<file path="config.mk">
export PLATFORM = ihp-sg13g2
export DESIGN_NAME = player_motion_ctrl
export DESIGN_NICKNAME = d
export VERILOG_FILES = /design/src/rtl/mario_dash_pkg.sv /design/src/rtl/player_motion_ctrl.sv
export SDC_FILE = /design/constraint.sdc
export NUM_CORES = 1
export LEC_CHECK = 0
export ABC_AREA = 1
export BUFFER_PORTS_ARGS = -buffer_cell sg13g2_buf_4
export CAP_MARGIN = 30
export CORE_MARGIN = 35
export CORE_UTILIZATION = 63
export CTS_BUF_LIST = sg13g2_buf_4 sg13g2_buf_8 sg13g2_buf_16
export CTS_CLUSTER_DIAMETER = 50
export DETAILED_ROUTE_END_ITERATION = 6
export PLACE_DENSITY_LB_ADDON = 0.05
export SLEW_MARGIN = 20
export SYNTH_ARGS = -nofsm -noshare
export SYNTH_HDL_FRONTEND = slang
export SYNTH_SLANG_ARGS = --single-unit
export TNS_END_PERCENT = 30
</file>
<file path="constraint.sdc">
create_clock -name clk -period 3.7 [get_ports clk]
set_clock_uncertainty 0.1 [all_clocks]
set_input_delay 0.925 -clock clk [delete_from_list [all_inputs] [get_ports clk]]
set_output_delay 0.925 -clock clk [all_outputs]
set_load 0.02 [all_outputs]
</file>
<file path="src/rtl/mario_dash_pkg.sv">
// Shared definitions for the Mario-Dash player logic.
//   - Player sprite and screen geometry.
//   - Game-state encoding presented on game_state.
//   - Motion sequencer state enum.
//   - clamp_coord(): saturates a signed intermediate coordinate into [0, hi].
package mario_dash_pkg;

  localparam int PLAYER_W  = 16;
  localparam int PLAYER_H  = 16;
  localparam int SCREEN_W  = 640;
  localparam int COORD_MAX = 1023;  // largest value a 10-bit coordinate can hold

  typedef enum logic [1:0] {
    GS_PLAYING = 2'b00,
    GS_WON     = 2'b01,
    GS_DEAD    = 2'b10
  } game_state_e;

  // One state per cycle: probe X, check X, probe Y, check Y, evaluate events.
  typedef enum logic [2:0] {
    ST_IDLE,
    ST_PX,
    ST_CX,
    ST_PY,
    ST_CY,
    ST_EV
  } motion_state_e;

  function automatic logic [9:0] clamp_coord(input logic signed [11:0] v,
                                             input logic [9:0]        hi);
    if (v < 12'sd0) begin
      return 10'd0;
    end else if (v > $signed({2'b00, hi})) begin
      return hi;
    end else begin
      return v[9:0];
    end
  endfunction

endpackage

</file>
<file path="src/rtl/player_motion_ctrl.sv">
// Per-frame player physics sequencer.
// On an accepted frame_tick the block walks IDLE->PX->CX->PY->CY->EV->IDLE,
// presenting registered probe coordinates to the external combinational
// collision block and committing the position, vertical speed and game state
// from its answers. All outputs settle 5 cycles after the accepted tick.
// Ports:
//   clk, rst                 clock, asynchronous active-high reset
//   frame_tick               one-cycle pulse per video frame
//   btn_left/right/jump      level buttons, latched when a frame starts
//   btn_restart              level; honoured in IDLE while WON or DEAD
//   probe_x, probe_y         coordinates presented to the collision block
//   on_ground, support_y,
//   hit_ceiling, hit_left_wall,
//   hit_right_wall,
//   at_goal_region, in_lava  collision results for the current probe
//   player_x, player_y       committed position
//   game_state               00 PLAYING, 01 WON, 10 DEAD
//   busy                     high while a frame is being processed
module player_motion_ctrl
  import mario_dash_pkg::*;
#(
  parameter logic [9:0] SPAWN_X   = 10'd20,
  parameter logic [9:0] SPAWN_Y   = 10'd344,
  parameter int         RUN_SPEED = 2,
  parameter int         JUMP_V    = 8,
  parameter int         MAX_FALL  = 3,   // must stay <= 3: landing window of the collision block
  parameter logic [9:0] LAVA_Y    = 10'd380
) (
  input  logic       clk,
  input  logic       rst,
  input  logic       frame_tick,
  input  logic       btn_left,
  input  logic       btn_right,
  input  logic       btn_jump,
  input  logic       btn_restart,
  output logic [9:0] probe_x,
  output logic [9:0] probe_y,
  input  logic       on_ground,
  input  logic [9:0] support_y,
  input  logic       hit_ceiling,
  input  logic       hit_left_wall,
  input  logic       hit_right_wall,
  input  logic       at_goal_region,
  input  logic       in_lava,
  output logic [9:0] player_x,
  output logic [9:0] player_y,
  output logic [1:0] game_state,
  output logic       busy
);

  localparam logic signed [11:0] RUN_STEP = 12'(RUN_SPEED);
  localparam logic signed [4:0]  JUMP_VY  = 5'(-JUMP_V);
  localparam logic signed [4:0]  FALL_VY  = 5'(MAX_FALL);
  localparam logic [9:0]         X_MAX    = 10'(SCREEN_W - PLAYER_W);
  localparam logic [9:0]         Y_MAX    = 10'(COORD_MAX - PLAYER_H);

  motion_state_e     state_q, state_d;
  game_state_e       gs_q, gs_d;
  logic [9:0]        x_q, x_d, y_q, y_d;
  logic [9:0]        px_q, px_d, py_q, py_d;
  logic signed [4:0] vy_q, vy_d;
  logic              grounded_q, grounded_d;
  logic              left_q, left_d, right_q, right_d, jump_q, jump_d;

  logic              move_left, move_right;
  logic signed [11:0] x_ext, y_ext;
  logic signed [4:0] vy_next;
  logic [9:0]        y_commit;

  // Both or neither direction held means no horizontal intent.
  assign move_right = right_q & ~left_q;
  assign move_left  = left_q & ~right_q;
  assign x_ext      = $signed({2'b00, x_q});
  assign y_ext      = $signed({2'b00, y_q});

  // NOTE: state registers use non-blocking assignments so every flop samples
  // the pre-edge values; the asynchronous reset clears any half-finished frame.
  always_ff @(posedge clk or posedge rst) begin
    if (rst) begin
      state_q    <= ST_IDLE;
      gs_q       <= GS_PLAYING;
      x_q        <= SPAWN_X;
      y_q        <= SPAWN_Y;
      px_q       <= SPAWN_X;
      py_q       <= SPAWN_Y;
      vy_q       <= 5'sd0;
      grounded_q <= 1'b1;
      left_q     <= 1'b0;
      right_q    <= 1'b0;
      jump_q     <= 1'b0;
    end else begin
      state_q    <= state_d;
      gs_q       <= gs_d;
      x_q        <= x_d;
      y_q        <= y_d;
      px_q       <= px_d;
      py_q       <= py_d;
      vy_q       <= vy_d;
      grounded_q <= grounded_d;
      left_q     <= left_d;
      right_q    <= right_d;
      jump_q     <= jump_d;
    end
  end

  always_comb begin
    // NOTE: every signal written below gets a hold/default value first, so no
    // path through the case statement can infer a latch.
    state_d    = state_q;
    gs_d       = gs_q;
    x_d        = x_q;
    y_d        = y_q;
    px_d       = px_q;
    py_d       = py_q;
    vy_d       = vy_q;
    grounded_d = grounded_q;
    left_d     = left_q;
    right_d    = right_q;
    jump_d     = jump_q;
    vy_next    = vy_q;
    y_commit   = y_q;

    unique case (state_q)
      ST_IDLE: begin
        if (gs_q != GS_PLAYING) begin
          // Frozen until restart; ticks are ignored.
          if (btn_restart) begin
            x_d        = SPAWN_X;
            y_d        = SPAWN_Y;
            px_d       = SPAWN_X;
            py_d       = SPAWN_Y;
            vy_d       = 5'sd0;
            grounded_d = 1'b1;
            gs_d       = GS_PLAYING;
          end
        end else if (frame_tick) begin
          left_d  = btn_left;
          right_d = btn_right;
          jump_d  = btn_jump;
          if (btn_right && !btn_left) begin
            px_d = clamp_coord(x_ext + RUN_STEP, X_MAX);
          end else if (btn_left && !btn_right) begin
            px_d = clamp_coord(x_ext - RUN_STEP, X_MAX);
          end else begin
            px_d = x_q;
          end
          py_d    = y_q;
          state_d = ST_PX;
        end
      end

      ST_PX: state_d = ST_CX;

      ST_CX: begin
        // Wall flags only matter in the direction of travel.
        if (!((move_right && hit_right_wall) || (move_left && hit_left_wall))) begin
          x_d = px_q;
        end
        if (jump_q && grounded_q) begin
          vy_next = JUMP_VY;
        end else if (vy_q >= FALL_VY) begin
          vy_next = FALL_VY;
        end else begin
          vy_next = vy_q + 5'sd1;
        end
        vy_d    = vy_next;
        px_d    = x_d;
        py_d    = clamp_coord(y_ext + $signed({{7{vy_next[4]}}, vy_next}), Y_MAX);
        state_d = ST_PY;
      end

      ST_PY: state_d = ST_CY;

      ST_CY: begin
        if (!vy_q[4] && on_ground) begin
          y_commit   = support_y - 10'(PLAYER_H);
          vy_d       = 5'sd0;
          grounded_d = 1'b1;
        end else if (vy_q[4] && hit_ceiling) begin
          y_commit   = y_q;
          vy_d       = 5'sd0;
          grounded_d = 1'b0;
        end else begin
          y_commit   = py_q;
          grounded_d = 1'b0;
        end
        y_d     = y_commit;
        px_d    = x_q;
        py_d    = y_commit;
        state_d = ST_EV;
      end

      ST_EV: begin
        // Probe now holds the committed position, so goal/lava refer to it.
        if (at_goal_region) begin
          gs_d = GS_WON;
        end else if (in_lava ||
                     (!grounded_q && (({1'b0, y_q} + 11'(PLAYER_H)) >= {1'b0, LAVA_Y}))) begin
          gs_d = GS_DEAD;
        end
        state_d = ST_IDLE;
      end

      default: state_d = ST_IDLE;
    endcase
  end

  assign probe_x    = px_q;
  assign probe_y    = py_q;
  assign player_x   = x_q;
  assign player_y   = y_q;
  assign game_state = gs_q;
  assign busy       = (state_q != ST_IDLE);

endmodule
</file>
* Word-level counts from Yosys, hierarchy flattened
Cells that the tools add are included.
** Storage, ports and cells
- Output and inout port bits :: 43
- Flip-flop bits (word level) :: 54
- Bits of input ports :: 23
- Word-level logic and storage cells :: 114
** Operators by class
- Eq/ne operators :: 13
- Add/sub/neg operators :: 6
- Mux-type cells :: 43
- Reduce and logical (&&, ||, !) cells :: 28
- Bitwise operators :: 5
- Magnitude comparators :: 8
** Operator list (number)
- two-way mux 10 bit :: 19
- case mux 10 bit (3 select lines) :: 2
- case mux 10 bit (2 select lines) :: 2
- two-way mux 5 bit :: 7
- < comparator 11 x 1 -> 1 bit, second input constant :: 2
- case mux 3 bit (5 select lines) :: 1
- case mux 5 bit (3 select lines) :: 1
- adder 11 x 5 -> 12 bit :: 1
- > comparator 12 x 11 -> 1 bit, second input constant :: 1
- < comparator 12 x 1 -> 1 bit, second input constant :: 1
- != test 3 bit, second input constant :: 4
- AND reduction 3 bit :: 4
- adder 10 x 2 -> 11 bit, second input constant :: 1
- adder 10 x 5 -> 11 bit, second input constant :: 1
- >= comparator 11 x 9 -> 1 bit, second input constant :: 1
- > comparator 11 x 10 -> 1 bit, second input constant :: 1
- > comparator 11 bit, second input constant :: 1
- subtractor 10 x 2 -> 11 bit, second input constant :: 1
- subtractor 10 x 5 -> 10 bit, second input constant :: 1
- logical AND 1 bit :: 8
- two-way mux 2 bit :: 4
- != test 2 bit, second input constant :: 4
- AND reduction 4 bit :: 2
- nonzero test 2 bit :: 4
- other kinds (16) :: 29

* Longest topological paths before layout
Gate-level depths: netlist of the first run.
- Depth after elaboration :: 9
- Depth in mapped cells :: 25
- Depth with buffers taken out :: 23

* Least setup slack after synthesis of the first run
OpenSTA, ideal clock, no wires.
- Path type :: register -> register
- Start point :: register x_q[1], in the netlist player_x[1]
- End point :: register px_q[2], in the netlist probe_x[2]
- Buffers on the path :: 0
- Period minus slack after synthesis :: 2.001 ns
- Required time :: 3.483 ns
- Arrival time :: 1.784 ns
- Library setup time :: 0.117 ns
- Slack :: 1.699 ns
- Cell stages (with the launch flop) :: 21
- Cells stage by stage :: dfrbpq_1 -> inv_4 -> nor2_1 -> inv_1 -> nor2_2 -> inv_1 -> nor2_1 -> nand2_2 -> nor2_1 -> inv_1 -> nor2_2 -> nand2_1 -> xnor2_1 -> o21ai_1 -> nand2_1 -> nand2_1 -> inv_1 -> a21oi_1 -> o21ai_1 -> a221oi_1 -> a21o_1
** Between the ends
- Word-level cells in the longest chain between the ends :: 9
- Elaborated cells on any way between the ends :: 15
- Classes of those cells :: 2 x add/sub; 4 x order compare; 9 x mux
** Ends and longest elaborated chain
- from (decl) :: line player_motion_ctrl.sv:59 : logic [9:0] x_q, x_d, y_q, y_d;
- from (signal assigned) :: line player_motion_ctrl.sv:82 : x_q <= SPAWN_X;
- from (signal assigned) :: line player_motion_ctrl.sv:94 : x_q <= x_d;
- subtractor 10 x 2 -> 11 bit :: line player_motion_ctrl.sv:143 : px_d = clamp_coord(x_ext - RUN_STEP, X_MAX);
- > comparator 11 bit :: line mario_dash_pkg.sv:33 : end else if (v > $signed({2'b00, hi})) begin
- two-way mux 10 bit :: line mario_dash_pkg.sv:33
- two-way mux 10 bit :: line mario_dash_pkg.sv:31 : if (v < 12'sd0) begin
- two-way mux 10 bit :: line player_motion_ctrl.sv:142 : end else if (btn_left && !btn_right) begin
- two-way mux 10 bit (*) :: line player_motion_ctrl.sv:140 : if (btn_right && !btn_left) begin
- two-way mux 10 bit (*) :: line player_motion_ctrl.sv:136 : end else if (frame_tick) begin
- two-way mux 10 bit (*) :: line player_motion_ctrl.sv:125 : if (gs_q != GS_PLAYING) begin
- case mux 10 bit (3 select lines) (*) :: line player_motion_ctrl.sv:123 : unique case (state_q)
- to (signal assigned) :: line player_motion_ctrl.sv:96 : px_q <= px_d;
- to (decl) :: line player_motion_ctrl.sv:60 : logic [9:0] px_q, px_d, py_q, py_d;
Mark *: on every way between the ends. The rest lies on a longest branch, timed or not. The select of a mux whose other input is x is not followed.
A chain may end at the register's enable or synchronous reset.

* Worst setup path after layout of the first run
- Start point :: register vy_q[0]
- End point :: register py_q[0], in the netlist probe_y[0]
** Between the ends
- Word-level cells in the longest chain between the ends :: 9
- Elaborated cells on any way between the ends :: 11
- Classes of those cells :: 2 x add/sub; 3 x order compare; 6 x mux
** Ends and longest elaborated chain
- from (decl) :: line player_motion_ctrl.sv:61 : logic signed [4:0] vy_q, vy_d;
- from (signal assigned) :: line player_motion_ctrl.sv:98 : vy_q <= vy_d;
- adder 5 x 2 -> 5 bit or >= comparator 5 x 3 -> 1 bit (tied branches) :: line player_motion_ctrl.sv:164, player_motion_ctrl.sv:161
- two-way mux 5 bit (*) :: line player_motion_ctrl.sv:161 : end else if (vy_q >= FALL_VY) begin
- two-way mux 5 bit (*) :: line player_motion_ctrl.sv:159 : if (jump_q && grounded_q) begin
- two-way mux 5 bit (*) :: line player_motion_ctrl.sv:123
- adder 11 x 5 -> 12 bit (*) :: line player_motion_ctrl.sv:168 : py_d = clamp_coord(y_ext + $signed({{7{vy_next[4]}}, vy_next}), Y_MAX);
- > comparator 12 x 11 -> 1 bit :: line mario_dash_pkg.sv:33
- two-way mux 10 bit :: line mario_dash_pkg.sv:33
- two-way mux 10 bit (*) :: line mario_dash_pkg.sv:31
- case mux 10 bit (3 select lines) (*) :: line player_motion_ctrl.sv:123
- to (signal assigned) :: line player_motion_ctrl.sv:97 : py_q <= py_d;
- to (decl) :: line player_motion_ctrl.sv:60
Marked as above.

==> results of run 1 <==
flip-flops by register name (all words and copies together), names as in the netlist:
name        count
game_state      2
grounded_q      1
jump_q          1
left_q          1
player_x       10
player_y       10
probe_x        10
probe_y        10
right_q         1
state_q         3
vy_q            5
per-layer routing:
layer | part of all wire [%] | global-route usage (%)
Metal2 | 53 | 19.6
Metal5 | 0.21 | 0
Metal3 | 40 | 10.4
Metal4 | 6.4 | 0.141
Yosys cell counts (all sizes together), types with 3 or more instances:
cell type  count
a21o           9
a21oi         46
a221oi         3
a22oi         12
buf           22
dfrbpq        54
inv           89
nand2        105
nand2b        12
nand3         28
nor2          71
nor2b          3
nor3          10
o21ai         84
xnor2         16
xor2           4
worst max-delay path, stage by stage (launching register included):
cell      delay, ns
dfrbpq_1       0.24
nand2_2        0.09
nand3_1        0.06
nand2_2        0.06
nand2_2        0.04
nand3_1        0.14
o21ai_1        0.19
nand2_2        0.08
nand3_1        0.06
nand3_1        0.09
nand2_2        0.06
nand2_2        0.05
nand3_1        0.06
nand3_1        0.15
nand3_1        0.11
nand3_1        0.09
nand3_1        0.08
nand3_1        0.39
nand2_2        0.08
nand2_1        0.06
a21oi_1        0.08
where the power goes:
group	switching (W)	internal, W
registers	0.000136	0.00115
logic	0.00111	0.000698
clock network	0.000132	0.0000917
metrics by stage:
| stage | total power (W) | hold slack [ns] |
|---|---|---|
| after floorplan | 0.00253 | 0.178 |
| after global placement | 0.00304 | 0.192 |
| after detailed placement | 0.00310 | 0.196 |
| after CTS | 0.00332 | 0.214 |
| after global routing | 0.00355 | 0.237 |
| final | 0.00332 | 0.212 |
layout make-up:
class / count / area [um^2] / area share, %
flip-flops and latches: 54 / 2650 / 32.3
inverters: 89 / 497 / 6.07
repair buffers: 93 / 1150 / 14.0
multi-input cells: 412 / 3760 / 45.9
clock buffers: 9 / 131 / 1.60
clock inverters: 2 / 10.9 / 0.133
cell families after synthesis:
group / share of synthesized area [%]
xor gates and xnor gates: 4.09
AOI/OAI and AO/OA: 20.6
buffers and inverters: 9.91
muxes: 0.511
and+or+nand+nor: 27.6
DFF: 37.2
final timing paths:
kind | startpoint | to | slack (ns) | cells past startpoint
hold reg to reg | probe_y[3] | probe_y[3] | 0.21 | 2
min in group asynchronous | rst | state_q[0] | 0.90 | 2
max in group asynchronous | rst | vy_q[2] | 1.86 | 5
setup / recovery | vy_q[0] | probe_y[0] | 1.22 | 20
hold / removal | probe_y[3] | probe_y[3] | 0.21 | 2
setup reg to reg | vy_q[0] | probe_y[0] | 1.22 | 20
cells in the final DEF (no fill, tap or decap), types with 3 or more instances in the layout:
master and count:
nand2_1 80, a22oi_1 12, nor2_2 4, xnor2_1 16, nand2b_1 9, a21o_1 9, nor2_1 67, dfrbpq_1 54
a21oi_1 46, nand2b_2 3, nor3_1 10, buf_4 74, nand3_1 28, a221oi_1 3, buf_1 28, xor2_1 4
nor2b_1 3, inv_1 88, o21ai_1 84, nand2_2 25
==> impl_metrics.json, run 1 <==
{
  "fin_tns_setup_ns": 0,
  "postSynthCellCount": 577,
  "syn_avg_cell_area_um2": 12.3,
  "die-area_um2": 31100,
  "cts_buffer_depth": 2,
  "wirelength_mm": 16.9,
  "hpwl_mm": 14.0,
  "firstDrtPassIters": 5,
  "cts_root_buffer": "buf_4",
  "hp-class": "reg -> reg",
  "grt_pass1_wl_mm": 26.5,
  "core_um2": 10800,
  "cp-end-kind": "flop",
  "yosysWarnings": 1,
  "drc": 0,
  "peakVddDrop_uv": 9490,
  "synth_top_cell_area_share_pct": 37.2,
  "design_area_um2": 8190,
  "dp_cells": 648,
  "cts_buffers": 9,
  "io_pins": 66,
  "rsz0062_at_grt": "false",
  "leakagePower_nw": 214,
  "finalMaxSlewViolations": 0,
  "tightest_slew_ns": 0.450,
  "finalHoldViolations": 0,
  "vias": 4164,
  "cts_tree": "built",
  "port_buffers": 65,
  "ys_seq_area_share_pct": 37.2,
  "start_kind": "flop",
  "finalCriticalPeriod_ns": 2.48,
  "well_tap_count": 0,
  "pre_cts_ws_ns": 1.27,
  "cp_data_arrival_time_ns": 2.48,
  "std_cell_rows": 27,
  "antenna_cells": 0,
  "fin_crit_sh_pct": 66.9,
  "cts_resized": 0,
  "start_util_pct": 65.6,
  "grt_pass1_vias": 3974,
  "cts_htree_levels": 3,
  "ant_nets": 0,
  "final_util_pct": 75.6,
  "setup_violations": 0,
  "vias_per_cell": 6.32,
  "grt_max_degree": 9,
  "crit_required_ns": 3.71,
  "yosysTopAreaCell": "dfrbpq_1",
  "place_area_um2": 8050,
  "ctsHoldBuffers": 0,
  "cp_max_fo": 7,
  "n_fill_cell": 514,
  "track_usage_pct": 7.28,
  "overflow": 0,
  "post-cts-setup-buffers": 0,
  "wl_metal3_mm": 6.75,
  "p_per_area_nw_per_um2": 405,
  "maxCapViolCount": 0,
  "dr_wl_metal4_mm": 1.08,
  "slew_headroom_pct": 82.1,
  "wl_metal2_mm": 9.05,
  "max_freq_mhz": 404,
  "stdcell_count": 659,
  "drive_gt1_share_pct": 16.5,
  "clock_sinks": 54,
  "outcome": "finished clean",
  "ys_ff_latch": 54,
  "nets": 682,
  "netlist_area_um2": 7110,
  "drv_fanout": 0,
  "fp.dieH_um": 176,
  "area.growth.synth_to_final_pct": 15.2,
  "synth.area.top_cells": "dfrbpq_1 37%, o21ai_1 11%, nand2_1 8.2%",
  "ys.flop_type": "dfrbpq_1",
  "fp.dieW_um": 176,
  "drtIter0Drc": 234,
  "drt-wirelength-per-cell_um": 25.7,
  "gp_congestion": 0.495,
  "clkTransAtPathRegs_ns": 0.05,
  "path_class": "reg -> reg",
  "synth_cell_type_count": 29,
  "synth_nets": 600,
  "clock_latency_ns": 0.23,
  "finalWorstSetupSlack_ns": 1.22,
  "antenna_found_initial": 0
}
No activity file was read; power rests on OpenSTA's default activity.
==> inputs of run 2 (changes only) <==
--- a/config.mk
+++ b/config.mk
@@ -5,11 +5,11 @@
 export SDC_FILE = /design/constraint.sdc
 export NUM_CORES = 1
 export LEC_CHECK = 0
-export ABC_AREA = 1
+export ABC_AREA = 0
 export BUFFER_PORTS_ARGS = -buffer_cell sg13g2_buf_4
 export CAP_MARGIN = 30
 export CORE_MARGIN = 35
-export CORE_UTILIZATION = 63
+export CORE_UTILIZATION = 54
 export CTS_BUF_LIST = sg13g2_buf_4 sg13g2_buf_8 sg13g2_buf_16
 export CTS_CLUSTER_DIAMETER = 50
 export DETAILED_ROUTE_END_ITERATION = 6
==> constraint.sdc (replaced) <==
create_clock -name clk -period 2.05 [get_ports clk]
set_clock_uncertainty 0.1 [all_clocks]
set_input_delay 0.5125 -clock clk [delete_from_list [all_inputs] [get_ports clk]]
set_output_delay 0.5125 -clock clk [all_outputs]
set_load 0.02 [all_outputs]
==> run 2 against run 1 <==
Effect of this change: highest routed layer unchanged; setup slack lost 1.1 ns; critical path type unchanged; non-clock buffer count grew 35; die area up 17%; cell area grew 8.3%; core utilization is 13 points lower; fmax grew 27%; first-iteration DRC count decreased by 4.3%.
==> impl_metrics.json, run 2 <==
{
  "wl_metal3_mm": 9.86,
  "drt-wirelength-per-cell_um": 29.1,
  "overflow": 0,
  "crit_path_max_incr_delay_ns": 0.32,
  "track_usage_pct": 7.21,
  "yosysTopAreaCell": "dfrbpq_1",
  "wirelength_mm": 19.8,
  "std_cell_rows": 31,
  "worst-path-buf-inv": 0,
  "leakagePower_nw": 362,
  "synth.most_common_cell": "nand2_1",
  "fin_crit_sh_pct": 94.8,
  "syn_avg_cell_area_um2": 13.2,
  "reg2reg_depth": 7,
  "ys_ff_latch": 54,
  "start_util_pct": 55.7,
  "rsz0062_at_grt": "true",
  "cts_buffer_depth": 2,
  "synth_top_cell_area_share_pct": 33.8,
  "cts_root_buffer": "buf_4",
  "hpwl_mm": 16.1,
  "slew_headroom_pct": 83.5,
  "antenna_found_initial": 0,
  "grt_pass1_vias": 4539,
  "well_tap_count": 0,
  "n_fill_cell": 792,
  "finalCriticalPeriod_ns": 1.94,
  "yosysWarnings": 1,
  "crit_cells": 7,
  "area.growth.synth_to_final_pct": 13.2,
  "drc": 0,
  "drv_fanout": 0,
  "p_per_area_nw_per_um2": 648,
  "netlist_area_um2": 7840,
  "gp_congestion": 0.519,
  "cp-end-kind": "flop",
  "clock_sinks": 54,
  "vias_per_cell": 6.74,
  "synth_cell_type_count": 37,
  "tightest_slew_ns": 0.415,
  "synth.area.top_cells": "dfrbpq_1 34%, o21ai_1 5.9%, a21oi_1 5.4%",
  "cp_max_fo": 8,
  "fp.dieW_um": 190,
  "finalMaxSlewViolations": 0,
  "peakVddDrop_uv": 7120,
  "io_pins": 66,
  "finalHoldWorstSlack_ns": 0.207,
  "worst_path_dominant_cell_family": "compound AO/OA/AOI/OAI gates",
  "max_freq_mhz": 515,
  "fp.dieH_um": 190,
  "start_kind": "flop",
  "cp_data_arrival_time_ns": 1.96,
  "dr_wl_metal4_um": 715,
  "wl_metal2_mm": 9.19,
  "clkTransAtPathRegs_ns": 0.06,
  "hold_path_depth": 2,
  "finalPower_w": 0.00574,
  "postSynthCellCount": 592,
  "cts_tree": "built",
  "nets": 703,
  "die-area_um2": 36300,
  "layout_common_cells": "74 x buf_4, 58 x nand2_1, 56 x buf_1, 54 x nor2_1, 54 x dfrbpq_1",
  "crit_required_ns": 2.07,
  "layout_commonest_cell": "buf_4",
  "ys_seq_area_share_pct": 33.8,
  "maxCapViolCount": 0,
  "ys.flop_type": "dfrbpq_1",
  "setup_violations": 0,
  "cts_buffers": 9,
  "cp_slowest_cell": "a22oi_1",
  "antenna_cells": 0,
  "clock_latency_ns": 0.24,
  "drtIter0Drc": 224,
  "outcome": "finished clean",
  "ant_nets": 0,
  "core_um2": 14100,
  "path_class": "reg -> reg",
  "cts_htree_levels": 3,
  "vias": 4586,
  "cts_resized": 0,
  "firstDrtPassIters": 4,
  "path_cells": "nor2b_1 -> or3_1 -> nand4_1 -> a22oi_1 -> o21ai_1 -> a22oi_1 -> o21ai_1",
  "port_buffers": 65,
  "grt_pass1_wl_mm": 30.5,
  "synth_nets": 615,
  "finalHoldViolations": 0,
  "grt_max_degree": 9,
  "synthTopCellsByCount": "58 x nand2_1, 54 x dfrbpq_1, 54 x nor2_1, 51 x o21ai_1, 47 x a21oi_1",
  "hp-class": "reg -> reg",
  "drive_gt1_share_pct": 14.1
}
[run 2: cell count changes after synthesis, moves of 19 or more]
cell     before  now
inv_1        86   44
o21ai_1      84   51
nand2_2      25    1
nand2_1      80   58
nand3_1      28    8
buf_1        18   37
[run 2: path summary, 6_finish.rpt]
kind / from / to / slack [ns]
worst max-delay path: jump_q / probe_y[3] / 0.11
worst min-delay path: probe_x[1] / probe_x[1] / 0.21
worst max register to register: jump_q / probe_y[3] / 0.11
worst min register to register: probe_x[1] / probe_x[1] / 0.21
max in group asynchronous: rst / vy_q[2] / 0.87
min in group asynchronous: rst / game_state[1] / 0.49
[run 2: per-layer routing]
metal | vias up | global-route usage (%) | part of all wire, %
Metal5 | - | 0 | 0.16
Metal2 | 2165 | 16.3 | 46
Metal4 | 4 | 0.0837 | 3.6
Metal1 | 2280 | - | -
Metal3 | 137 | 12.7 | 50
[run 2: tightest hold or removal path, cell delays in order (launching register included)]
cell      delay [ns]
dfrbpq_1        0.20
nand2_1         0.04
o21ai_1         0.04
[run 2: kinds of logic (layout without fill, tap and decap cells)]
family / Yosys count / after routing / synth area share [%]
and+or+nand+nor: 246 / 246 / 28.4
buffers and inverters: 97 / 185 / 9.93
xor gates and xnor gates: 13 / 13 / 2.41
AOI/OAI and AO/OA: 174 / 174 / 23.6
muxes: 8 / 8 / 1.85
DFF: 54 / 54 / 33.8
[run 2: per-stage QoR]
stage,worst slack [ns],TNS (ns),cell area [um^2],cells,util [%]
after global placement,0.209,0,8710,667,61.9
final,0.107,0,8870,680,63.1
after CTS,0.126,0,8850,678,62.9
after detailed placement,0.147,0,8710,667,61.9
after global routing,-0.0235,-0.0235,8870,680,63.1
after floorplan,0.284,0,7840,592,-
[run 2: cell type report]
type,instances,area (um^2),share of cell area [%]
Inverter,46,254,2.86
Sequential cell,54,2650,29.8
Clock inverter,2,10.9,0.123
Clock buffer,9,131,1.47
Multi-Input combinational cell,441,4410,49.8
Timing Repair Buffer,128,1410,15.9
[run 2: power by group]
| part | total, W | switching [W] | internal (W) |
|---|---|---|---|
| Clock | 0.000408 | 0.000243 | 0.000165 |
| Sequential | 0.00227 | 0.000276 | 0.00199 |
| Combinational | 0.00307 | 0.00186 | 0.00121 |
[run 2: what timing repair did]
| item | 4_1_cts | 5_1_grt |
|---|---|---|
| hold buffers | 0 | 0 |
| setup endpoints to repair | 0 | 4 |
| setup buffers | 0 | 2 |
